The PDK used here is ASAP7 with modified .lib files: the timing, capacitance and power values were changed, while the .lef, .gds and wire RC files are unchanged. All results below are for the modified .lib, and differ from what the original PDK gives.

==> src/rtl/irrig_pkg.sv <==
`default_nettype none
// +----------------------------------------------------------------------------+
// | irrig_pkg : shared types and constants for the irrigation controller       |
// | Rev 1.0   : initial release                                                |
// +----------------------------------------------------------------------------+
package irrig_pkg;

  typedef enum logic [2:0] {
    ST_IDLE     = 3'd0,
    ST_SPRINKLE = 3'd1,
    ST_DRIP     = 3'd2,
    ST_REST     = 3'd3,
    ST_FAULT    = 3'd4
  } irrig_state_e;

  localparam int C_CNT_W          = 8;
  localparam int C_MIN_RUN_DEF    = 4;
  localparam int C_MAX_RUN_DEF    = 10;
  localparam int C_REST_TICKS_DEF = 3;
  localparam int C_FLT_TICKS_DEF  = 2;
  localparam int C_FILL_TOUT_DEF  = 20;

  function automatic logic [C_CNT_W-1:0] sat_inc(input logic [C_CNT_W-1:0] v);
    return (v == '1) ? v : v + 1'b1;
  endfunction

endpackage
`default_nettype wire

==> src/rtl/irrigation_ctrl_if.sv <==
`default_nettype none
// +----------------------------------------------------------------------------+
// | irrigation_ctrl_if : sensor inputs and actuator outputs of irrigation_ctrl |
// | Rev 1.0            : initial release                                       |
// +----------------------------------------------------------------------------+
interface irrigation_ctrl_if;
  logic       tick;
  logic       low;
  logic       mid;
  logic       high;
  logic       erro_medida;
  logic       temp;
  logic       usolo;
  logic       uar;
  logic       aspersor;
  logic       gotejamento;
  logic       v_entrada;
  logic       alarme;
  logic [2:0] state;

  modport master (
    output tick, low, mid, high, erro_medida, temp, usolo, uar,
    input  aspersor, gotejamento, v_entrada, alarme, state
  );

  modport slave (
    input  tick, low, mid, high, erro_medida, temp, usolo, uar,
    output aspersor, gotejamento, v_entrada, alarme, state
  );
endinterface
`default_nettype wire

==> src/rtl/irrig_debounce.sv <==
`default_nettype none
// +----------------------------------------------------------------------------+
// | irrig_debounce : tick-qualified stability filter, flips after FLT_TICKS    |
// |                  consecutive disagreeing samples                           |
// | Rev 1.0        : initial release                                           |
// +----------------------------------------------------------------------------+
module irrig_debounce #(
  parameter int FLT_TICKS = 2
) (
  input  wire  clk,
  input  wire  rst_n,
  input  wire  i_tick,
  input  wire  i_din,
  output logic o_flt_nxt
);

  localparam logic [3:0] C_FLT = 4'(FLT_TICKS);

  logic       r_flt;
  logic       w_flt_nxt;
  logic [3:0] r_cnt;
  logic [3:0] w_cnt_nxt;
  logic [3:0] w_cnt_inc;

  assign w_cnt_inc = r_cnt + 4'd1;

  always_comb begin
    w_flt_nxt = r_flt;
    w_cnt_nxt = r_cnt;
    if (i_tick) begin
      if (i_din != r_flt) begin
        if (w_cnt_inc == C_FLT) begin
          w_flt_nxt = i_din;
          w_cnt_nxt = 4'd0;
        end else begin
          w_cnt_nxt = w_cnt_inc;
        end
      end else begin
        w_cnt_nxt = 4'd0;
      end
    end
  end

  always_ff @(posedge clk or negedge rst_n) begin
    if (!rst_n) begin
      r_flt <= 1'b0;
      r_cnt <= 4'd0;
    end else begin
      r_flt <= w_flt_nxt;
      r_cnt <= w_cnt_nxt;
    end
  end

  // The controller acts on the flip in the same tick it happens.
  assign o_flt_nxt = w_flt_nxt;

endmodule
`default_nettype wire

==> src/rtl/irrigation_ctrl.sv <==
`default_nettype none
// +----------------------------------------------------------------------------+
// | irrigation_ctrl : tick-paced irrigation FSM with inlet-valve hysteresis    |
// |                   and fault lock-out. Optional fill timeout alarm enabled  |
// |                   by defining IRRIG_FILL_TIMEOUT_EN.                       |
// | Rev 1.0         : initial release                                          |
// +----------------------------------------------------------------------------+
module irrigation_ctrl
  import irrig_pkg::*;
#(
  parameter int MIN_RUN      = C_MIN_RUN_DEF,
  parameter int MAX_RUN      = C_MAX_RUN_DEF,
  parameter int REST_TICKS   = C_REST_TICKS_DEF,
  parameter int FLT_TICKS    = C_FLT_TICKS_DEF,
  parameter int FILL_TIMEOUT = C_FILL_TOUT_DEF
) (
  input  wire              clk,
  input  wire              rst_n,
  irrigation_ctrl_if.slave bus
);

  localparam logic [C_CNT_W-1:0] C_MIN  = C_CNT_W'(MIN_RUN);
  localparam logic [C_CNT_W-1:0] C_MAX  = C_CNT_W'(MAX_RUN);
  localparam logic [C_CNT_W-1:0] C_REST = C_CNT_W'(REST_TICKS);
  localparam logic [C_CNT_W-1:0] C_FILL = C_CNT_W'(FILL_TIMEOUT);

  logic [6:0] r_sync1;
  logic [6:0] r_sync2;
  logic       w_low, w_mid, w_high, w_err, w_temp, w_usolo, w_uar;
  logic       w_flt;
  logic       w_unused;

  irrig_state_e       r_state;
  irrig_state_e       w_state_nxt;
  logic [C_CNT_W-1:0] r_cnt;
  logic [C_CNT_W-1:0] w_cnt_nxt;
  logic [C_CNT_W-1:0] w_cnt_inc;
  logic               r_valve;
  logic               w_valve_nxt;
  logic               w_fill_alm_nxt;
  logic               r_asp, r_got, r_vin, r_alm;

  always_ff @(posedge clk or negedge rst_n) begin
    if (!rst_n) begin
      r_sync1 <= '0;
      r_sync2 <= '0;
    end else begin
      r_sync1 <= {bus.low, bus.mid, bus.high, bus.erro_medida,
                  bus.temp, bus.usolo, bus.uar};
      r_sync2 <= r_sync1;
    end
  end

  assign {w_low, w_mid, w_high, w_err, w_temp, w_usolo, w_uar} = r_sync2;

  irrig_debounce #(
    .FLT_TICKS (FLT_TICKS)
  ) u_err_flt (
    .clk       (clk),
    .rst_n     (rst_n),
    .i_tick    (bus.tick),
    .i_din     (w_err),
    .o_flt_nxt (w_flt)
  );

  assign w_cnt_inc = sat_inc(r_cnt);

  always_comb begin
    w_state_nxt = r_state;
    w_cnt_nxt   = r_cnt;
    w_valve_nxt = r_valve;
    if (bus.tick) begin
      // Valve is frozen while locked out; high wins over an empty reading.
      if (r_state != ST_FAULT) begin
        if (w_high)
          w_valve_nxt = 1'b0;
        else if (!w_low)
          w_valve_nxt = 1'b1;
      end

      if (w_flt) begin
        w_state_nxt = ST_FAULT;
        w_cnt_nxt   = '0;
      end else if (r_state == ST_FAULT) begin
        w_state_nxt = ST_IDLE;
        w_cnt_nxt   = '0;
      end else if (!w_low && (r_state != ST_IDLE)) begin
        w_state_nxt = ST_IDLE;
        w_cnt_nxt   = '0;
      end else begin
        unique case (r_state)
          ST_IDLE: begin
            w_cnt_nxt = '0;
            if (w_usolo && w_low)
              w_state_nxt = (w_temp || w_uar) ? ST_DRIP : ST_SPRINKLE;
          end
          ST_SPRINKLE, ST_DRIP: begin
            w_cnt_nxt = w_cnt_inc;
            if (((w_cnt_inc >= C_MIN) && !w_usolo) || (w_cnt_inc == C_MAX)) begin
              w_state_nxt = ST_REST;
              w_cnt_nxt   = '0;
            end
          end
          ST_REST: begin
            w_cnt_nxt = w_cnt_inc;
            if (w_cnt_inc == C_REST) begin
              w_state_nxt = ST_IDLE;
              w_cnt_nxt   = '0;
            end
          end
          default: begin
            w_state_nxt = ST_IDLE;
            w_cnt_nxt   = '0;
          end
        endcase
      end
    end
  end

`ifdef IRRIG_FILL_TIMEOUT_EN
  logic [C_CNT_W-1:0] r_fill;
  logic [C_CNT_W-1:0] w_fill_nxt;
  logic               r_fill_alm;

  // Counts consecutive open-valve ticks; the alarm latches until reset.
  always_comb begin
    w_fill_nxt     = r_fill;
    w_fill_alm_nxt = r_fill_alm;
    if (bus.tick) begin
      if (r_vin) begin
        w_fill_nxt = sat_inc(r_fill);
        if (w_fill_nxt == C_FILL)
          w_fill_alm_nxt = 1'b1;
      end else begin
        w_fill_nxt = '0;
      end
    end
  end

  always_ff @(posedge clk or negedge rst_n) begin
    if (!rst_n) begin
      r_fill     <= '0;
      r_fill_alm <= 1'b0;
    end else begin
      r_fill     <= w_fill_nxt;
      r_fill_alm <= w_fill_alm_nxt;
    end
  end

  assign w_unused = w_mid;
`else
  assign w_fill_alm_nxt = 1'b0;
  assign w_unused       = w_mid ^ (^C_FILL);
`endif

  always_ff @(posedge clk or negedge rst_n) begin
    if (!rst_n) begin
      r_state <= ST_IDLE;
      r_cnt   <= '0;
      r_valve <= 1'b0;
      r_asp   <= 1'b0;
      r_got   <= 1'b0;
      r_vin   <= 1'b0;
      r_alm   <= 1'b0;
    end else begin
      r_state <= w_state_nxt;
      r_cnt   <= w_cnt_nxt;
      r_valve <= w_valve_nxt;
      r_asp   <= (w_state_nxt == ST_SPRINKLE);
      r_got   <= (w_state_nxt == ST_DRIP);
      r_vin   <= w_valve_nxt && (w_state_nxt != ST_FAULT) && !w_fill_alm_nxt;
      r_alm   <= (w_state_nxt == ST_FAULT) || w_fill_alm_nxt;
    end
  end

  assign bus.aspersor    = r_asp;
  assign bus.gotejamento = r_got;
  assign bus.v_entrada   = r_vin;
  assign bus.alarme      = r_alm;
  assign bus.state       = r_state;

endmodule
`default_nettype wire

==> src/flat_wrapper.sv <==
// flat-port wrapper written by rule: the top's interface ports become plain ports
module irrigation_ctrl_flat import irrig_pkg::*;
#(
  parameter int MIN_RUN      = C_MIN_RUN_DEF,
  parameter int MAX_RUN      = C_MAX_RUN_DEF,
  parameter int REST_TICKS   = C_REST_TICKS_DEF,
  parameter int FLT_TICKS    = C_FLT_TICKS_DEF,
  parameter int FILL_TIMEOUT = C_FILL_TOUT_DEF
)
  (clk, rst_n, bus_tick, bus_low, bus_mid, bus_high, bus_erro_medida, bus_temp, bus_usolo, bus_uar, bus_aspersor, bus_gotejamento, bus_v_entrada, bus_alarme, bus_state);
  irrigation_ctrl_if bus_i ();
  input  wire clk;
  input  wire rst_n;
  input wire logic [$bits(bus_i.tick)-1:0] bus_tick;
  input wire logic [$bits(bus_i.low)-1:0] bus_low;
  input wire logic [$bits(bus_i.mid)-1:0] bus_mid;
  input wire logic [$bits(bus_i.high)-1:0] bus_high;
  input wire logic [$bits(bus_i.erro_medida)-1:0] bus_erro_medida;
  input wire logic [$bits(bus_i.temp)-1:0] bus_temp;
  input wire logic [$bits(bus_i.usolo)-1:0] bus_usolo;
  input wire logic [$bits(bus_i.uar)-1:0] bus_uar;
  output wire logic [$bits(bus_i.aspersor)-1:0] bus_aspersor;
  output wire logic [$bits(bus_i.gotejamento)-1:0] bus_gotejamento;
  output wire logic [$bits(bus_i.v_entrada)-1:0] bus_v_entrada;
  output wire logic [$bits(bus_i.alarme)-1:0] bus_alarme;
  output wire logic [$bits(bus_i.state)-1:0] bus_state;
  assign bus_i.tick = bus_tick;
  assign bus_i.low = bus_low;
  assign bus_i.mid = bus_mid;
  assign bus_i.high = bus_high;
  assign bus_i.erro_medida = bus_erro_medida;
  assign bus_i.temp = bus_temp;
  assign bus_i.usolo = bus_usolo;
  assign bus_i.uar = bus_uar;
  assign bus_aspersor = bus_i.aspersor;
  assign bus_gotejamento = bus_i.gotejamento;
  assign bus_v_entrada = bus_i.v_entrada;
  assign bus_alarme = bus_i.alarme;
  assign bus_state = bus_i.state;
  irrigation_ctrl #(.MIN_RUN(MIN_RUN), .MAX_RUN(MAX_RUN), .REST_TICKS(REST_TICKS), .FLT_TICKS(FLT_TICKS), .FILL_TIMEOUT(FILL_TIMEOUT)) u_core (.clk(clk), .rst_n(rst_n), .bus(bus_i));
endmodule
==> config.mk <==
export PLATFORM = asap7
export DESIGN_NAME = irrigation_ctrl_flat
export DESIGN_NICKNAME = d
export VERILOG_FILES = /design/src/rtl/irrig_pkg.sv /design/src/rtl/irrigation_ctrl_if.sv /design/src/rtl/irrig_debounce.sv /design/src/rtl/irrigation_ctrl.sv /design/src/flat_wrapper.sv
export SDC_FILE = /design/constraint.sdc
export NUM_CORES = 1
export LEC_CHECK = 0
export BUFFER_PORTS_ARGS = -buffer_cell BUFx3_ASAP7_75t_R
export CAP_MARGIN = 20
export CELL_PAD_IN_SITES_DETAIL_PLACEMENT = 1
export CELL_PAD_IN_SITES_GLOBAL_PLACEMENT = 2
export CORE_MARGIN = 1.2
export CORE_UTILIZATION = 41
export CORNER = TC
export CTS_CLUSTER_DIAMETER = 25
export DETAILED_ROUTE_END_ITERATION = 16
export PLACE_DENSITY = 0.84
export SLEW_MARGIN = 30
export SYNTH_ARGS = -nofsm -noshare
export SYNTH_HDL_FRONTEND = slang
export SYNTH_SLANG_ARGS = --single-unit
export TC_NLDM_LIB_FILES = /design/modified/asap7sc7p5t_AO_RVT_TT_nldm_211120.lib /design/modified/asap7sc7p5t_INVBUF_RVT_TT_nldm_220122.lib /design/modified/asap7sc7p5t_OA_RVT_TT_nldm_211120.lib /design/modified/asap7sc7p5t_SIMPLE_RVT_TT_nldm_211120.lib /design/modified/asap7sc7p5t_SEQ_RVT_TT_nldm_220123.lib
==> constraint.sdc <==
# times in ps, capacitances in fF
create_clock -name clk -period 380 [get_ports clk]
set_input_delay 76 -clock clk [delete_from_list [all_inputs] [get_ports clk]]
set_output_delay 76 -clock clk [all_outputs]
set_load 0.5 [all_outputs]
==> asap7_excerpts/config.mk <==
# Excerpt of asap7/config.mk
# The design's config.mk overrides what is set with ?=.
export DONT_USE_CELLS          = *x1p*_ASAP7* *xp*_ASAP7*
export DONT_USE_CELLS          += SDF* ICG*
export MIN_ROUTING_LAYER       ?= M2
export MIN_CLK_ROUTING_LAYER   ?= M4
export MAX_ROUTING_LAYER       ?= M7
==> asap7_excerpts/tech.lef <==
# Excerpt of asap7/lef/asap7_tech_1x_201209.lef
LAYER M1
  TYPE ROUTING ;
  DIRECTION VERTICAL ;
  PITCH 0.036 ;
  WIDTH 0.018 ;
END M1
LAYER M2
  TYPE ROUTING ;
  DIRECTION HORIZONTAL ;
  WIDTH 0.018 ;
  PITCH 0.045 0.036 ;
END M2
LAYER M3
  TYPE ROUTING ;
  DIRECTION VERTICAL ;
  PITCH 0.036 ;
  WIDTH 0.018 ;
END M3
LAYER M4
  TYPE ROUTING ;
  DIRECTION HORIZONTAL ;
  PITCH 0.048 ;
  WIDTH 0.024 ;
END M4
LAYER M5
  TYPE ROUTING ;
  DIRECTION VERTICAL ;
  PITCH 0.048 ;
  WIDTH 0.024 ;
END M5
LAYER M6
  TYPE ROUTING ;
  DIRECTION HORIZONTAL ;
  PITCH 0.064 ;
  WIDTH 0.032 ;
END M6
LAYER M7
  TYPE ROUTING ;
  DIRECTION VERTICAL ;
  PITCH 0.064 ;
  WIDTH 0.032 ;
  TYPE ROUTING ;
  DIRECTION VERTICAL ;
END M7
# Excerpt of asap7/lef/asap7sc7p5t_28_R_1x_220121a.lef
SITE asap7sc7p5t
  CLASS CORE ;
  SIZE 0.054 BY 0.270 ;
END asap7sc7p5t
==> asap7_excerpts/setRC.tcl <==
# Excerpt of asap7/setRC.tcl
# kohm/um and fF/um, for estimates until the routed wires are extracted.
set_layer_rc -layer M2 -resistance 4.62311E-02 -capacitance 1.84542E-01
set_layer_rc -layer M3 -resistance 3.63251E-02 -capacitance 1.53955E-01
set_layer_rc -layer M4 -resistance 2.03083E-02 -capacitance 1.89434E-01
set_layer_rc -layer M5 -resistance 1.93005E-02 -capacitance 1.71593E-01
set_layer_rc -layer M6 -resistance 1.18619E-02 -capacitance 1.76146E-01
set_layer_rc -layer M7 -resistance 1.25311E-02 -capacitance 1.47030E-01
set_wire_rc -signal -resistance 3.23151E-02 -capacitance 1.73323E-01
set_wire_rc -clock -resistance 5.13971E-02 -capacitance 1.44549E-01
==> asap7_excerpts/modified/cells.lib <==
/* modified .lib (not the original values) */
/* Excerpt of the modified library that the flow read. It holds, for a selection of cell families,
   the type with the most total area after synthesis of the first run. It also covers part of the
   worst setup path after layout of the first run. Delay tables are given for some arcs of that
   path, cut to the rows and columns near its slews and loads. The other tables are samples, cut to
   their first index points. Units and nominal conditions, the same in each file, are given once.
   Other cells, attributes and tables are omitted. */
/* /design/modified/asap7sc7p5t_AO_RVT_TT_nldm_211120.lib (modified) */
library (asap7sc7p5t_AO_RVT_TT_nldm_211120) {
  delay_model : table_lookup;
  capacitive_load_unit (1,ff);
  leakage_power_unit : "1pW";
  time_unit : "1ps";
  voltage_unit : "1V";
  input_threshold_pct_fall : 50;
  input_threshold_pct_rise : 50;
  nom_voltage : 0.7;
  output_threshold_pct_fall : 50;
  output_threshold_pct_rise : 50;
  slew_lower_threshold_pct_fall : 10;
  slew_lower_threshold_pct_rise : 10;
  slew_upper_threshold_pct_fall : 90;
  slew_upper_threshold_pct_rise : 90;
  lu_table_template (delay_template_7x7_x1) {
    variable_1 : input_net_transition;
    variable_2 : total_output_net_capacitance;
  }
  cell (AO31x2_ASAP7_75t_R) {
    area : 0.23328;
    pin (Y) {
      direction : output;
      function : "(A1 * A2 * A3) + (B)";
      timing () {
        related_pin : "A3";
        timing_sense : positive_unate;
        timing_type : combinational;
        cell_rise (delay_template_7x7_x1) {
          index_1 ("5, 10, 20");
          index_2 ("1.44, 2.88, 5.76");
          values ( \
            "20.6275, 24.1881, 30.3593", \
            "21.5859, 25.1517, 31.3149", \
            "23.2897, 26.8388, 33.0189" \
          );
        }
      }
    }
    pin (A1) {
      direction : input;
      capacitance : 0.963577;
    }
    pin (A2) {
      direction : input;
      capacitance : 0.896918;
    }
    pin (A3) {
      direction : input;
      capacitance : 0.887966;
    }
    pin (B) {
      direction : input;
      capacitance : 0.793244;
    }
  }
  cell (AOI21x1_ASAP7_75t_R) {
    area : 0.11664;
    leakage_power () {
      value : 124.42;
    }
    pin (Y) {
      direction : output;
      function : "(!A1 * !B) + (!A2 * !B)";
    }
    pin (A1) {
      direction : input;
      capacitance : 0.967892;
    }
    pin (A2) {
      direction : input;
      capacitance : 0.838061;
    }
    pin (B) {
      direction : input;
      capacitance : 0.986902;
    }
  }
}
/* /design/modified/asap7sc7p5t_INVBUF_RVT_TT_nldm_220122.lib (modified) */
library (asap7sc7p5t_INVBUF_RVT_TT_nldm_211120) {
  lu_table_template (delay_template_7x7_x1) {
    variable_1 : input_net_transition;
    variable_2 : total_output_net_capacitance;
  }
  power_lut_template (power_template_7x7_x1) {
    variable_1 : input_transition_time;
    variable_2 : total_output_net_capacitance;
  }
  cell (BUFx2_ASAP7_75t_R) {
    area : 0.0729;
    leakage_power () {
      value : 102.319;
    }
    pin (Y) {
      direction : output;
      function : "A";
      timing () {
        related_pin : "A";
        timing_sense : positive_unate;
        timing_type : combinational;
        cell_rise (delay_template_7x7_x1) {
          index_1 ("5, 10");
          index_2 ("1.44, 2.88");
          values ( \
            "14.3968, 17.2155", \
            "15.9081, 18.6676" \
          );
        }
      }
    }
    pin (A) {
      direction : input;
      capacitance : 0.539622;
    }
  }
  cell (INVx1_ASAP7_75t_R) {
    area : 0.04374;
    leakage_power () {
      value : 53.7167;
    }
    pin (Y) {
      direction : output;
      function : "!A";
      timing () {
        related_pin : "A";
        timing_sense : negative_unate;
        timing_type : combinational;
        cell_rise (delay_template_7x7_x1) {
          index_1 ("5, 10, 20");
          index_2 ("0.72, 1.44");
          values ( \
            "6.76901, 9.64443", \
            "8.52537, 11.3836", \
            "11.3613, 14.9632" \
          );
        }
      }
      internal_power () {
        related_pin : "A";
        rise_power (power_template_7x7_x1) {
          index_1 ("5, 10");
          index_2 ("0.72, 1.44, 2.88");
          values ( \
            "0.10334, 0.106043, 0.10787", \
            "0.0988014, 0.101352, 0.102133" \
          );
        }
      }
    }
    pin (A) {
      direction : input;
      capacitance : 0.675722;
    }
  }
}
/* /design/modified/asap7sc7p5t_OA_RVT_TT_nldm_211120.lib (modified) */
library (asap7sc7p5t_OA_RVT_TT_nldm_211120) {
  lu_table_template (delay_template_7x7_x1) {
    variable_1 : input_net_transition;
    variable_2 : total_output_net_capacitance;
  }
  cell (OA211x2_ASAP7_75t_R) {
    area : 0.11664;
    leakage_power () {
      value : 134.679;
    }
    pin (Y) {
      direction : output;
      function : "(A1 * B * C) + (A2 * B * C)";
    }
    pin (A1) {
      direction : input;
      capacitance : 0.400235;
    }
    pin (A2) {
      direction : input;
      capacitance : 0.423865;
    }
    pin (B) {
      direction : input;
      capacitance : 0.322926;
    }
    pin (C) {
      direction : input;
      capacitance : 0.331652;
    }
  }
  cell (OA21x2_ASAP7_75t_R) {
    area : 0.10206;
    pin (Y) {
      direction : output;
      function : "(A1 * B) + (A2 * B)";
      timing () {
        related_pin : "A2";
        timing_sense : positive_unate;
        timing_type : combinational;
        cell_rise (delay_template_7x7_x1) {
          index_1 ("20, 40, 80");
          index_2 ("1.44, 2.88, 5.76");
          values ( \
            "28.8437, 33.1072, 40.4141", \
            "35.0266, 39.3485, 46.7097", \
            "43.1502, 47.505, 54.9254" \
          );
        }
      }
    }
    pin (A1) {
      direction : input;
      capacitance : 0.454841;
    }
    pin (A2) {
      direction : input;
      capacitance : 0.479611;
    }
    pin (B) {
      direction : input;
      capacitance : 0.469576;
    }
  }
}
/* /design/modified/asap7sc7p5t_SIMPLE_RVT_TT_nldm_211120.lib (modified) */
library (asap7sc7p5t_SIMPLE_RVT_TT_nldm_211120) {
  lu_table_template (delay_template_7x7_x1) {
    variable_1 : input_net_transition;
    variable_2 : total_output_net_capacitance;
  }
  power_lut_template (power_template_7x7_x1) {
    variable_1 : input_transition_time;
    variable_2 : total_output_net_capacitance;
  }
  cell (AND2x2_ASAP7_75t_R) {
    area : 0.08748;
    leakage_power () {
      value : 112.34;
    }
    pin (Y) {
      direction : output;
      function : "(A * B)";
    }
    pin (A) {
      direction : input;
      capacitance : 0.376994;
    }
    pin (B) {
      direction : input;
      capacitance : 0.410531;
    }
  }
  cell (AND5x1_ASAP7_75t_R) {
    area : 0.11664;
    pin (Y) {
      direction : output;
      function : "(A * B * C * D * E)";
      timing () {
        related_pin : "D";
        timing_sense : positive_unate;
        timing_type : combinational;
        cell_rise (delay_template_7x7_x1) {
          index_1 ("10, 20");
          index_2 ("5.76, 11.52");
          values ( \
            "70.4268, 97.4869", \
            "72.4991, 99.5715" \
          );
        }
      }
    }
    pin (A) {
      direction : input;
      capacitance : 0.402054;
    }
    pin (B) {
      direction : input;
      capacitance : 0.364776;
    }
    pin (C) {
      direction : input;
      capacitance : 0.364053;
    }
    pin (D) {
      direction : input;
      capacitance : 0.365175;
    }
    pin (E) {
      direction : input;
      capacitance : 0.393919;
    }
  }
  cell (NAND2x1_ASAP7_75t_R) {
    area : 0.08748;
    leakage_power () {
      value : 102.184;
    }
    pin (Y) {
      direction : output;
      function : "(!A) + (!B)";
      timing () {
        related_pin : "A";
        timing_sense : negative_unate;
        timing_type : combinational;
        cell_rise (delay_template_7x7_x1) {
          index_1 ("5, 10, 20");
          index_2 ("0.72, 1.44");
          values ( \
            "8.19791, 10.5396", \
            "9.55307, 11.9717", \
            "12.4431, 14.8161" \
          );
        }
      }
      internal_power () {
        related_pin : "B";
        rise_power (power_template_7x7_x1) {
          index_1 ("5, 10");
          index_2 ("0.72, 1.44, 2.88");
          values ( \
            "0.14736, 0.153222, 0.15797", \
            "0.141563, 0.146156, 0.151468" \
          );
        }
      }
    }
    pin (A) {
      direction : input;
      capacitance : 1.03969;
    }
    pin (B) {
      direction : input;
      capacitance : 1.03985;
    }
  }
  cell (NOR2x1_ASAP7_75t_R) {
    area : 0.08748;
    leakage_power () {
      value : 78.7803;
    }
    pin (Y) {
      direction : output;
      function : "(!A * !B)";
      timing () {
        related_pin : "A";
        timing_sense : negative_unate;
        timing_type : combinational;
        cell_rise (delay_template_7x7_x1) {
          index_1 ("5, 10, 20");
          index_2 ("0.72, 1.44, 2.88");
          values ( \
            "7.12204, 9.27502, 13.5164", \
            "8.27587, 10.4459, 14.7093", \
            "10.1078, 12.5224, 16.8088" \
          );
        }
      }
    }
    pin (A) {
      direction : input;
      capacitance : 1.04141;
    }
    pin (B) {
      direction : input;
      capacitance : 1.05787;
    }
  }
  cell (OR3x1_ASAP7_75t_R) {
    area : 0.08748;
    leakage_power () {
      value : 97.7986;
    }
    pin (Y) {
      direction : output;
      function : "(A) + (B) + (C)";
      timing () {
        related_pin : "A";
        timing_sense : positive_unate;
        timing_type : combinational;
        cell_rise (delay_template_7x7_x1) {
          index_1 ("5, 10");
          index_2 ("0.72, 1.44, 2.88");
          values ( \
            "17.03, 20.9472, 28.3913", \
            "19.1749, 23.0847, 30.5405" \
          );
        }
      }
    }
    pin (A) {
      direction : input;
      capacitance : 0.550103;
    }
    pin (B) {
      direction : input;
      capacitance : 0.514348;
    }
    pin (C) {
      direction : input;
      capacitance : 0.514614;
    }
  }
  cell (TIEHIx1_ASAP7_75t_R) {
    area : 0.04374;
    leakage_power () {
      value : 0.868065;
    }
    pin (H) {
      direction : output;
      function : "1";
    }
  }
  cell (XOR2x2_ASAP7_75t_R) {
    area : 0.16038;
    leakage_power () {
      value : 258.439;
    }
    pin (Y) {
      direction : output;
      function : "(A * !B) + (!A * B)";
      timing () {
        related_pin : "A";
        timing_sense : positive_unate;
        timing_type : combinational;
        when : "!B";
        cell_rise (delay_template_7x7_x1) {
          index_1 ("5, 10");
          index_2 ("1.44, 2.88, 5.76");
          values ( \
            "19.9337, 23.3144, 29.1083", \
            "20.9776, 24.3559, 30.1497" \
          );
        }
      }
    }
    pin (A) {
      direction : input;
      capacitance : 0.985296;
    }
    pin (B) {
      direction : input;
      capacitance : 1.04007;
    }
  }
}
/* /design/modified/asap7sc7p5t_SEQ_RVT_TT_nldm_220123.lib (modified) */
library (asap7sc7p5t_SEQ_RVT_TT_nldm_220123) {
  lu_table_template (delay_template_7x7) {
    variable_1 : input_net_transition;
    variable_2 : total_output_net_capacitance;
  }
  power_lut_template (passive_power_template_7x1) {
    variable_1 : input_transition_time;
  }
  cell (DFFASRHQNx1_ASAP7_75t_R) {
    area : 0.37908;
    leakage_power () {
      value : 291.441;
    }
    pin (QN) {
      direction : output;
      function : "IQN";
      timing () {
        related_pin : "CLK";
        timing_sense : non_unate;
        timing_type : rising_edge;
        cell_rise (delay_template_7x7) {
          index_1 ("10, 20, 40");
          index_2 ("2.88, 5.76");
          values ( \
            "72.7361, 88.1139", \
            "76.4024, 91.7747", \
            "82.4781, 97.8549" \
          );
        }
      }
    }
    pin (CLK) {
      direction : input;
      capacitance : 0.41198;
      internal_power () {
        when : "(!D * !RESETN * !SETN * !QN)";
        rise_power (passive_power_template_7x1) {
          index_1 ("5, 10");
          values ( \
            "0.202931, 0.200722" \
          );
        }
      }
    }
    pin (D) {
      direction : input;
      capacitance : 0.499894;
    }
    pin (RESETN) {
      direction : input;
      capacitance : 0.658413;
    }
    pin (SETN) {
      direction : input;
      capacitance : 0.960711;
    }
    ff (IQN,IQNN) {
      clear : "!SETN";
      clocked_on : "CLK";
      next_state : "!D";
      preset : "!RESETN";
    }
  }
}
(results with the modified .lib)
# Word level (Yosys, flattened, before mapping)
# Cells that the tools add are included.
# W data, S select, Z words.
# totals
out_inout_bits,7
register_bits,35
word_cells,64
input_bits,10
# classes
order_cmp,1
reduce_logical,11
mux,25
add_sub_neg,2
eq_ne,14
# ops
cell,n
$mux W8,6
$mux W3,7
$pmux W8 S2,1
$eq A3 B2 Y1 const B,3
$pmux W3 S3,1
$add A8 B1 Y8 const B,1
$eq A8 B2 Y1 const B,1
$eq A8 B4 Y1 const B,1
$eq A8 B8 Y1 const B,1
$ge A8 B3 Y1 const B,1
$mux W4,2
$mux W1,7
$eq A3 B1 Y1 const B,2
$eq A3 B3 Y1 const B,2
$ne A3 B3 Y1 const B,2
$add A4 B1 Y4 const B,1
$eq A4 B2 Y1 const B,1
$logic_and A1 B1 Y1,4
$logic_not A3 Y1,1
$reduce_bool A3 Y1,1
$logic_not A1 Y1,2
$logic_or A1 B1 Y1,2
$mux W2,1
$reduce_or A2 Y1,1
$ne A1 B1 Y1,1

# Depth between registers and ports, before layout
# Gate-level depths: netlist of the first run.
# logic_depth
ltp_word,13
ltp_mapped,7
ltp_nobuf,5

# Cells and area by module
# From an unflattened synthesis of the first run, not the netlist that was laid out.
# hier_totals
hier_cells,170
area_unflattened_um2,25.923
# modules_own_cells
module,n_inst,seq_area_each_um2,cells_each,area_per_inst_um2
irrigation_ctrl,1,10.614,141,21.841
irrig_debounce,1,1.895,29,4.082

# Worst setup path before layout of the first run
# No wires, ideal clock.
# synth_path
kind,register to register
start,reg u_core.r_cnt[3]
end,reg u_core.r_cnt[6]
required_ps,372.1
synth_period_minus_slack_ps,332.2
setup_ps,7.9
path_buffers,1
path_stages_with_launch,6
path_slack_ps,47.8
t_arrival_ps,324.4
path_cell_list,DFFASRHQNx1 > OR5x2 > OR2x6 > OR4x1 > OA211x2 > BUFx6f
# synth_between
elab_chain_cells,10
elab_cells_between_ends,14
classes_between,add/sub (1); order compare (1); eq/ne (3); mux (7); reduce/logical (2)
# synth_rtl
item,line,source
from (decl),irrigation_ctrl.sv:35,logic [C_CNT_W-1:0] r_cnt;
from (signal assigned),irrigation_ctrl.sv:167,r_cnt <= w_cnt_nxt;
$add A8 B1 Y8 / $eq A8 B8 Y1 (equally long branches),irrig_pkg.sv:24,return (v == '1) ? v : v + 1'b1;
$mux W8 *,irrig_pkg.sv:24,
$ge A8 B3 Y1,irrigation_ctrl.sv:99,if (((w_cnt_inc >= C_MIN) && !w_usolo) || (w_cnt_inc == C_MAX)) begin
$logic_and A1 B1 Y1,irrigation_ctrl.sv:99,
$logic_or A1 B1 Y1,irrigation_ctrl.sv:99,
$mux W8,irrigation_ctrl.sv:99,
$pmux W8 S2 *,irrigation_ctrl.sv:91,unique case (r_state)
$mux W8 *,irrigation_ctrl.sv:87,end else if (!w_low && (r_state != ST_IDLE)) begin
$mux W8 *,irrigation_ctrl.sv:84,end else if (r_state == ST_FAULT) begin
$mux W8 *,irrigation_ctrl.sv:81,if (w_flt) begin
# Every way passes the cells marked *; elsewhere a longest branch is shown, timed or not.
# A chain may end at the register's enable or synchronous reset.

# Final worst setup path of the first run
# layout_path
start,reg u_core.r_cnt[7]
end,"reg u_core.r_got, in the netlist u_core.bus.gotejamento"
# layout_between
elab_chain_cells,12
elab_cells_between_ends,16
classes_between,add/sub (1); order compare (1); eq/ne (4); mux (8); reduce/logical (2)
# layout_rtl
item,line,source
$add A8 B1 Y8 / $eq A8 B8 Y1 (equally long branches),irrig_pkg.sv:24,
$mux W8 *,irrig_pkg.sv:24,
$ge A8 B3 Y1,irrigation_ctrl.sv:99,
$logic_and A1 B1 Y1,irrigation_ctrl.sv:99,
$logic_or A1 B1 Y1,irrigation_ctrl.sv:99,
$mux W3,irrigation_ctrl.sv:99,
$pmux W3 S3 *,irrigation_ctrl.sv:91,
$mux W3 *,irrigation_ctrl.sv:87,
$mux W3 *,irrigation_ctrl.sv:84,
$mux W3 *,irrigation_ctrl.sv:81,
$mux W3 *,irrigation_ctrl.sv:72,if (bus.tick) begin
$eq A3 B2 Y1 *,irrigation_ctrl.sv:170,r_got <= (w_state_nxt == ST_DRIP);
to (signal assigned),irrigation_ctrl.sv:170,
to (decl),irrigation_ctrl.sv:41,"logic r_asp, r_got, r_vin, r_alm;"
# Marked as above.

# The excerpt's cells in the synthesized netlist of the first run
# synth_cells_by_type
cell_type,n,total_area_um2
DFFASRHQNx1,33,12.510
INVx1,28,1.225
NAND2x1,10,0.875
OA211x2,6,0.700
OR3x1,8,0.700
AND2x2,7,0.612
AOI21x1,5,0.583
NOR2x1,6,0.525
OA21x2,5,0.510
AO31x2,2,0.467
BUFx2,6,0.437
AND5x1,3,0.350
XOR2x2,2,0.321
TIEHIx1,1,0.044
other types (22),47,5.890
all cells,169,25.748

# Slew, load and delay along the final worst setup path of the first run
# Loads are pin plus wire capacitance. Wire resistance can move a delay away from a plain table lookup.
# layout_path_start
kind,register to register
launch_clock_arrival_ps,42.4
# layout_path_arcs
cell_type,pins,edge_in_out,input_wire_delay_ps,input_slew_ps,load_fF,cell_delay_ps,t_out_ps
DFFASRHQNx1,CLK to QN,rise to rise,0.0,27.8,4.11,85.2,127.6
AND5x1,E to Y,rise to rise,0.3,55.7,4.15,69.5,197.3
AND4x2,D to Y,rise to rise,1.0,53.9,2.27,52.1,250.4
OA21x2,A2 to Y,rise to rise,0.2,24.4,1.00,28.9,279.4
AO31x2,A3 to Y,rise to rise,0.1,12.4,2.39,24.3,303.8
AND5x1,D to Y,rise to rise,0.1,17.0,0.79,48.5,352.4
# layout_capture
t_arrival_ps,352.5
required_ps,403.0
path_slack_ps,50.5

(results with the modified .lib)
==> impl_metrics.csv, run 1 <==
group,metric,value,unit
layout,multi_input_area,11.4,µm²
sta,max_slew_margin,74.8,%
clock_network,post_cts_resized,0,
sta,fin_crit_sh,86.7,%
sta,finalClockSkew,3.54,ps
synthesis,netlist_area,25.7,µm²
layout,fin_nets,231,
clock_network,cts_root_buffer,"BUFx2",
placement,hpwl,334,µm
floorplan,die_area,107,µm²
critical_path,crit_start,"u_core.r_cnt[7]",
clock_network,clkSinkCount,33,
sta,tightest_slew,80.7,ps
placement,gp_congestion,0.569,
critical_path,crit_path_top_delay_cell,"DFFASRHQNx1",
critical_path,cp.required,403,ps
detailed_routing,routed_via_density,6.21,
synthesis,async_flop_share,100,%
detailed_routing,drcViolationCount,0,
synthesis,syn_avg_cell_area,0.152,µm²
floorplan,io_pins,17,
critical_path,criticalPathCategory,"register to register",
synthesis,synth-seq-cells,33,
layout,area_delta_synth_final,18.6,%
sta,worst_slack,50.5,ps
detailed_routing,wirelength,451,µm
detailed_routing,via_count,1727,
clock_network,clkTransAtPathRegs,28,ps
floorplan,core,59.2,µm²
hold_path,timing.hold.worst.start,"bus_erro_medida",
hold_path,hp-class,"input pin to register",
layout,diodes,0,
clock_network,cts_tree,"done",
global_route,grt_overflow,0,
critical_path,cp_cell_sequence,"AND5x1 > AND4x2 > OA21x2 > AO31x2 > AND5x1",
clock_network,numCtsBuffers,5,
sta,setup_violations,0,
detailed_routing,drt_first_pass_iters,3,
power,power.total,186,µW
critical_path,cp-start-kind,"register",
global_route,grt_pass1_vias,1660,
sta,rsz0062_at_grt,"no",
sta,finalHoldViolCount,0,
layout,final_cells,278,
clock_network,clock_latency,43,ps
power,p_per_area,6080,nW/µm²
clock_network,htreeDepth,2,
global_route,grt_pass1_wl,768,µm
clock_network,cts_hold_buf,0,
hold_path,hold_end,"u_core.r_sync1[3]",
detailed_routing,wl_per_cell,1.62,µm
detailed_routing,dr.first_iter.drc_count,26,
critical_path,cp_max_fo,5,
placement,dp_cells,270,
placement,port_buffers,15,
detailed_routing,top_layer_used,"M5",
synthesis,syn_inst,169,
hold_path,holdPathStages,1,
synthesis,ys_types,36,
critical_path,rr_worst_depth,5,
clock_network,post-cts-setup-buffers,0,
critical_path,path_common_cell,"AND5x1",
sta,setup-tns-final,0,ps
critical_path,r2r-start,"u_core.r_cnt[7]",
synthesis,ys_seq_area_share,48.6,%
layout,drive_above_1_share,27.0,%
sta,fmax,3040,MHz
floorplan,core.rowCount,28,
sta,min_period,329,ps
critical_path,crit_path_end_kind,"register",
synthesis,synth-main-ff-cell,"DFFASRHQNx1",
critical_path,r2r_slack,51,ps
detailed_routing,postRouteAntennaNets,0,
power,p_leak,19.6,nW
detailed_routing,m4WireLength,29,µm
floorplan,die-width,10.3,µm
run,max_cap_violations,0,
sta,final_max_slew_viol_count,0,
layout,final_cell_mix,"DFFASRHQNx1, TIEHIx1, INVx1",
critical_path,cpPeakStageDelay,85,ps
outcome,status,"finished clean",
floorplan,initial_utilization,43.5,%
global_route,grt_usage,5.35,%
clock_network,clock_path_buffers,2,
layout,seq_area,12.5,µm²
floorplan,fp.dieH,10.3,µm
power,ir_worst_vdd,1480,µV
layout,n_fill_cell,399,
synthesis,yosys_warnings,1,
global_route,grt_max_degree,34,
critical_path,worstPathArrival,352,ps
detailed_routing,wl_m3,235,µm
placement,dp_worst_setup_slack,49.8,ps
critical_path,regToRegEndpoint,"u_core.bus.gotejamento",
detailed_routing,wl_m2,179,µm
## state kept, by name, summed over array words and instances (netlist names), 3 cells and up
signal,count
u_core.bus.state,3
u_core.r_cnt,8
u_core.r_sync1,6
u_core.r_sync2,6
u_core.u_err_flt.r_cnt,4
## where the power goes
part | internal [mW] | leakage [nW] | switching, mW | total (mW)
Clock | 0.0155 | 0.498 | 0.0363 | 0.0518
Sequential | 0.0668 | 5.40 | 0.00862 | 0.0754
Combinational | 0.0254 | 13.7 | 0.0330 | 0.0584
## how the worst max path moves through the flow
| stage | endpoint | slack (ps) | depth (start not counted) |
|---|---|---|---|
| global placement | u_core.bus.gotejamento | 54 | 5 |
| floorplan | u_core.r_cnt[6] | 48 | 5 |
| detailed placement | u_core.bus.gotejamento | 50 | 5 |
| CTS | u_core.bus.gotejamento | 51 | 5 |
| finish | u_core.bus.gotejamento | 51 | 5 |
| global route | u_core.bus.gotejamento | 43 | 5 |
## kinds of logic after synthesis
group	after synthesis	synth area share, %
xor+xnor	3	1.87
compound gates	41	20.8
buf+inv	35	7.02
simple gates	56	21.5
other cells	1	0.170
flops	33	48.6
## synthesized netlist by cell type, types with 4 or more instances
master	n	area [µm²]
BUFx2	6	0.437
DFFASRHQNx1	33	12.5
OA21x2	5	0.510
NAND2x1	10	0.875
OAI21x1	5	0.583
AND3x1	7	0.612
AO21x1	5	0.437
INVx1	28	1.22
OR3x1	8	0.700
OR2x2	4	0.350
AND2x2	7	0.612
OA211x2	6	0.700
AOI21x1	5	0.583
NOR2x1	6	0.525
## per-stage QoR
step	hold slack (ps)	utilization [%]	cell area, µm²
after floorplan	50.4	-	27.1
after global placement	50.4	50.6	29.9
after detailed placement	51.0	50.6	29.9
after CTS	23.5	51.6	30.5
after global routing	19.3	51.6	30.5
final	23.9	51.6	30.5
## worst max-delay path, delay by kind of cell, from the launching register on
family	cells	cell delay (ps)
AOI/OAI and AO/OA	2	53
DFF	1	85
and+or+nand+nor	3	170
## area by class of cell
class	instances	share of cell area, %
multi-input combinational	100	37.3
timing repair buffer	20	5.73
clock buffer	5	1.19
tap	56	5.35
clock inverter	3	0.716
sequential	33	41.0
tie	33	4.73
inverter	28	4.01
## metal layers
| layer | track usage [%] | vias up |
|---|---|---|
| M2 | 11.4 | 995 |
| M4 | 1.75 | 9 |
| M5 | 1.04 | 0 |
| M3 | 11.5 | 71 |
| M6 | 0 | 0 |
| M1 | - | 652 |
| M7 | 0 | - |
(Power assumes the default switching activity.)
==> run 2: changes to the inputs <==
SYNTH_HIERARCHICAL = 1   (was not set)
SYNTH_MINIMUM_KEEP_SIZE = 0   (was not set)
(results with the modified .lib)
==> impl_metrics.csv, run 2 <==
group,metric,value,unit
sta,finalClockSkew,3.53,ps
layout,largest_reg_flops,8,
hold_path,hp-class,"input pin to register",
critical_path,regToRegEndpoint,"u_core/bus.aspersor",
critical_path,crit_path_end_kind,"register",
placement,hpwl,331,µm
detailed_routing,drcViolationCount,0,
detailed_routing,dr.first_iter.drc_count,41,
floorplan,initial_utilization,43.5,%
clock_network,cts_root_buffer,"BUFx2",
synthesis,yosys.area.top_type_share,48.3,%
detailed_routing,wirelength,442,µm
hold_path,timing.hold.worst.start,"bus_erro_medida",
global_route,grt_max_degree,34,
placement,port_buffers,15,
floorplan,fp.dieH,10.4,µm
placement,gp_congestion,0.603,
synthesis,synth.most_common_cell,"DFFASRHQNx1",
layout,reg_top3,"u_core/r_cnt: 8 flops, u_core/r_sync1: 6 flops, u_core/r_sync2: 6 flops",
critical_path,cp.depth,9,
clock_network,cts_tree,"done",
synthesis,synthTopCellsByArea,"DFFASRHQNx1, INVx1, OA211x2, OAI21x1, NOR2x1",
critical_path,r2r_slack,30,ps
clock_network,numCtsBuffers,5,
synthesis,ys_top_cells_by_count,"DFFASRHQNx1, INVx1, OA211x2, NOR2x1",
synthesis,syn_inst,170,
layout,n_fill_cell,380,
clock_network,post-cts-setup-buffers,0,
global_route,grt_pass1_vias,1668,
power,p_leak,19.0,nW
critical_path,rr_worst_depth,9,
clock_network,clock_latency,42,ps
synthesis,ys_seq_area_share,48.3,%
sta,final_max_slew_viol_count,0,
hold_path,holdPathStages,1,
critical_path,criticalPathCategory,"register to register",
critical_path,cpPeakStageDelay,75,ps
sta,setup-tns-final,0,ps
synthesis,yosys_warnings,34,
sta,setup_violations,0,
layout,diodes,0,
power,ir_worst_vdd,1920,µV
critical_path,worstPathArrival,377,ps
detailed_routing,drt_first_pass_iters,2,
clock_network,post_cts_resized,0,
detailed_routing,postRouteAntennaNets,0,
clock_network,htreeDepth,2,
critical_path,crit_buf_inv,2,
detailed_routing,wl_per_cell,1.62,µm
layout,final_cells,273,
critical_path,path_common_cell,"OA211x2",
synthesis,ys_types,42,
synthesis,netlist_area,25.9,µm²
detailed_routing,routed_via_density,6.19,
critical_path,cp_top_family,"compound AO/OA/AOI/OAI gates",
sta,fin_crit_sh,92.1,%
layout,top_register,"u_core/r_cnt",
critical_path,cp_max_fo,4,
clock_network,clkSinkCount,33,
global_route,grt_usage,5.28,%
floorplan,die_area,107,µm²
synthesis,synth-main-ff-cell,"DFFASRHQNx1",
power,p_per_area,6520,nW/µm²
sta,tightest_slew,82.7,ps
sta,max_slew_margin,74.2,%
detailed_routing,m4WireLength,28,µm
critical_path,cp-start-kind,"register",
outcome,status,"finished clean",
placement,dp_cells,265,
clock_network,clkTransAtPathRegs,26,ps
layout,area_delta_synth_final,16.4,%
layout,final_cell_mix,"DFFASRHQNx1, TIEHIx1, INVx1",
detailed_routing,wl_m3,223,µm
floorplan,core.rowCount,28,
global_route,grt_overflow,0,
layout,fin_nets,226,
critical_path,cp_cell_sequence,"INVx2 > AND5x1 > NOR2x1 > AO21x1 > INVx1 > OA211x2 > AND2x2 > OA31x2 > OA211x2",
synthesis,yosysTopAreaCell,"DFFASRHQNx1",
synthesis,async_flop_share,100,%
layout,drive_above_1_share,31.8,%
detailed_routing,wl_m2,181,µm
critical_path,r2r-start,"u_core/u_err_flt/r_cnt[0]",
hold_path,hold_end,"u_core/r_sync1[3]",
clock_network,clock_path_buffers,2,
sta,finalHoldViolCount,0,
synthesis,synth-seq-cells,33,
global_route,grt_pass1_wl,751,µm
critical_path,cp.required,407,ps
floorplan,die-width,10.4,µm
detailed_routing,via_count,1691,
sta,fmax,2860,MHz
floorplan,core,59.6,µm²
clock_network,cts_hold_buf,0,
floorplan,io_pins,17,
synthesis,syn_avg_cell_area,0.152,µm²
sta,rsz0062_at_grt,"no",
sta,min_period,350,ps
critical_path,crit_path_top_delay_cell,"DFFASRHQNx1",
run,max_cap_violations,0,
[run 2: cells by family (layout without fill, tap and decap cells)]
group	Yosys count	count (layout)	share of synthesized area, %
flip-flops	33	33	48.3
AO/OA/AOI/OAI	46	46	22.0
buffers and inverters	41	57	9.73
XOR/XNOR	2	2	1.24
AND/OR/NAND/NOR	45	45	17.9
adder cells (fa/ha/maj)	1	1	0.506
other	2	33	0.337
[run 2: per-stage QoR]
step / hold slack [ps] / setup WS, ps / util (%) / area, µm² / power [mW]
6_report: 25.5 / 30.0 / 50.6 / 30.2 / 0.197
5_1_grt: 20.6 / 18.4 / 50.6 / 30.2 / 0.207
4_1_cts: 23.7 / 29.4 / 50.6 / 30.2 / 0.198
3_5_place_dp: 51.1 / 24.4 / 49.5 / 29.5 / 0.142
3_3_place_gp: 50.6 / 25.6 / 49.5 / 29.5 / 0.140
2_1_floorplan: 50.4 / 18.8 / - / 27.3 / 0.128
[run 2: per-layer routing]
| metal | part of all wire, % | GRT usage (%) | vias up |
|---|---|---|---|
| M1 | - | - | 636 |
| M2 | 41 | 11.7 | 983 |
| M3 | 50 | 10.6 | 62 |
| M4 | 6.3 | 1.92 | 10 |
| M5 | 2.0 | 1.49 | 0 |
| M6 | 0 | 0 | 0 |
| M7 | 0 | 0 | - |
[run 2: worst max path at each step]
stage | slack, ps | end | start
floorplan | 19 | u_core/bus.aspersor | u_core/u_err_flt/r_cnt[0]
global placement | 26 | u_core/bus.aspersor | bus_tick
detailed placement | 24 | u_core/bus.aspersor | bus_tick
CTS | 29 | u_core/bus.aspersor | u_core/u_err_flt/r_cnt[0]
global route | 18 | u_core/bus.aspersor | u_core/u_err_flt/r_cnt[0]
finish | 30 | u_core/bus.aspersor | u_core/u_err_flt/r_cnt[0]
[run 2: power breakdown]
part           switching [mW]  internal, mW  total (mW)
sequential            0.00793        0.0675      0.0754
clock                  0.0338        0.0227      0.0566
combinational          0.0364        0.0284      0.0648
total                  0.0781         0.119       0.197
[run 2: area by class of cell]
type | instances | area (µm²) | share of cell area [%]
sequential | 33 | 12.5 | 41.4
multi-input combinational | 94 | 10.8 | 35.8
timing repair buffer | 21 | 1.84 | 6.09
tap | 56 | 1.63 | 5.41
tie | 33 | 1.44 | 4.78
inverter | 28 | 1.27 | 4.20
clock buffer | 6 | 0.539 | 1.79
clock inverter | 2 | 0.146 | 0.483
==> run 3: changes to the inputs <==
CORE_UTILIZATION = 44   (was 41)
PLACE_DENSITY = 0.89   (was 0.84)
clock period = 420 ps   (was 380 ps; I/O delays follow)
(results with the modified .lib)
==> impl_metrics.csv, run 3 (synthesized netlist as in run 2, its figures left out) <==
group,metric,value,unit
clock_network,cts_root_buffer,"BUFx2",
detailed_routing,drt_first_pass_iters,3,
layout,diodes,0,
hold_path,hp-class,"input pin to register",
layout,n_fill_cell,383,
sta,hold-worst-slack,31.3,ps
critical_path,worstPathArrival,398,ps
critical_path,cp.required,446,ps
power,ir_worst_vdd,1230,µV
layout,drive_above_1_share,30.2,%
critical_path,crit_buf_inv,2,
sta,max_slew_margin,65.5,%
layout,largest_reg_flops,8,
power,p_per_area,5810,nW/µm²
clock_network,cts_tree,"done",
detailed_routing,routed_via_density,6.15,
critical_path,cp_top_family,"compound AO/OA/AOI/OAI gates",
critical_path,path_common_cell,"OA211x2",
placement,port_buffers,15,
sta,finalHoldViolCount,0,
sta,final_max_slew_viol_count,0,
sta,tightest_slew,110,ps
outcome,status,"finished clean",
placement,dpl-instance-area,29.0,µm²
critical_path,criticalPathCategory,"register to register",
sta,rsz0062_at_grt,"no",
clock_network,post-cts-setup-buffers,0,
sta,setup-tns-final,0,ps
detailed_routing,wirelength,447,µm
run,max_cap_violations,0,
placement,gp_congestion,0.572,
detailed_routing,drcViolationCount,0,
layout,area_delta_synth_final,14.2,%
layout,fin_nets,221,
critical_path,cp_max_fo,6,
floorplan,core.rowCount,27,
clock_network,clkTransAtPathRegs,28,ps
floorplan,initial_utilization,46.7,%
clock_network,clock_path_buffers,2,
floorplan,core,55.5,µm²
clock_network,clkSinkCount,33,
critical_path,cp-start-kind,"register",
layout,final_cell_mix,"DFFASRHQNx1, TIEHIx1, INVx1",
global_route,grt_usage,5.86,%
detailed_routing,wl_m3,225,µm
sta,finalClockSkew,4.14,ps
sta,fmax,2690,MHz
floorplan,die_area,102,µm²
detailed_routing,postRouteAntennaNets,0,
sta,setup_violations,0,
floorplan,fp.dieH,10.1,µm
critical_path,crit_path_top_delay_cell,"DFFASRHQNx1",
global_route,grt_pass1_vias,1631,
clock_network,htreeDepth,2,
layout,reg_top3,"u_core/r_cnt: 8 flops, u_core/r_sync1: 6 flops, u_core/r_sync2: 6 flops",
detailed_routing,m4WireLength,34,µm
clock_network,clock_latency,44,ps
floorplan,die-width,10.1,µm
layout,top_register,"u_core/r_cnt",
critical_path,cp_cell_sequence,"INVx2 > AND5x1 > NOR2x1 > AO21x1 > INVx1 > OA211x2 > AND2x2 > OA31x2 > OA211x2",
global_route,grt_pass1_wl,744,µm
detailed_routing,via_count,1637,
detailed_routing,wl_per_cell,1.68,µm
clock_network,numCtsBuffers,5,
critical_path,cpPeakStageDelay,92,ps
detailed_routing,wl_m2,179,µm
clock_network,post_cts_resized,0,
global_route,grt_max_degree,34,
sta,fin_crit_sh,88.4,%
placement,hpwl,328,µm
global_route,grt_overflow,0,
floorplan,io_pins,17,
layout,finalInstanceArea,29.6,µm²
clock_network,cts_hold_buf,0,
power,p_leak,18.2,nW
detailed_routing,dr.first_iter.drc_count,28,
sta,min_period,371,ps
critical_path,crit_path_end_kind,"register",
## run 3: power breakdown
part	switching (mW)	internal, mW
clock	0.0335	0.0141
combinational	0.0296	0.0238
sequential	0.0100	0.0610
total	0.0731	0.0989
## run 3: final cells by class
cell class	instances	area (µm²)	area share [%]
sequential	33	12.5	42.3
multi-input combinational	94	10.8	36.5
tap	54	1.57	5.32
tie	33	1.44	4.88
timing repair buffer	16	1.40	4.73
inverter	28	1.27	4.29
clock buffer	5	0.365	1.23
clock inverter	3	0.233	0.788
## run 3: worst register-to-register path, stage by stage, from the launching register on
cell and delay (ps):
DFFASRHQNx1 92, INVx2 18, AND5x1 51, NOR2x1 10, AO21x1 29, INVx1 16, OA211x2 40, AND2x2 31
OA31x2 37, OA211x2 32
## run 3: final timing paths
kind / startpoint / endpoint / slack (ps) / cells past startpoint
max in group asynchronous: rst_n / u_core/r_cnt[0] / 358 / 1
min: bus_uar / u_core/r_sync1[0] / 31 / 1
max: u_core/u_err_flt/r_cnt[0] / u_core/bus.aspersor / 49 / 9
min reg2reg: u_core/r_sync1[1] / u_core/r_sync2[1] / 47 / 1
max reg2reg: u_core/u_err_flt/r_cnt[0] / u_core/bus.aspersor / 49 / 9
min in group asynchronous: rst_n / u_core/u_err_flt/r_cnt[2] / 36 / 1
## run 3: layer usage
metal / GRT usage, % / share of wire, % / vias to the layer above
M3: 12.0 / 50 / 64
M4: 2.34 / 7.6 / 8
M6: 0 / 0 / 0
M1: - / - / 626
M7: 0 / 0 / -
M2: 12.3 / 40 / 939
M5: 1.84 / 2.0 / 0
## run 3: per-stage QoR
stage | utilization, % | std cells | worst slack (ps) | total power [mW]
4_1_cts | 53.3 | 266 | 48.8 | 0.173
5_1_grt | 53.3 | 266 | 35.0 | 0.181
6_report | 53.3 | 266 | 48.5 | 0.172
3_3_place_gp | 52.2 | 258 | 57.4 | 0.124
2_1_floorplan | - | 201 | 58.8 | 0.116
3_5_place_dp | 52.2 | 258 | 52.4 | 0.126
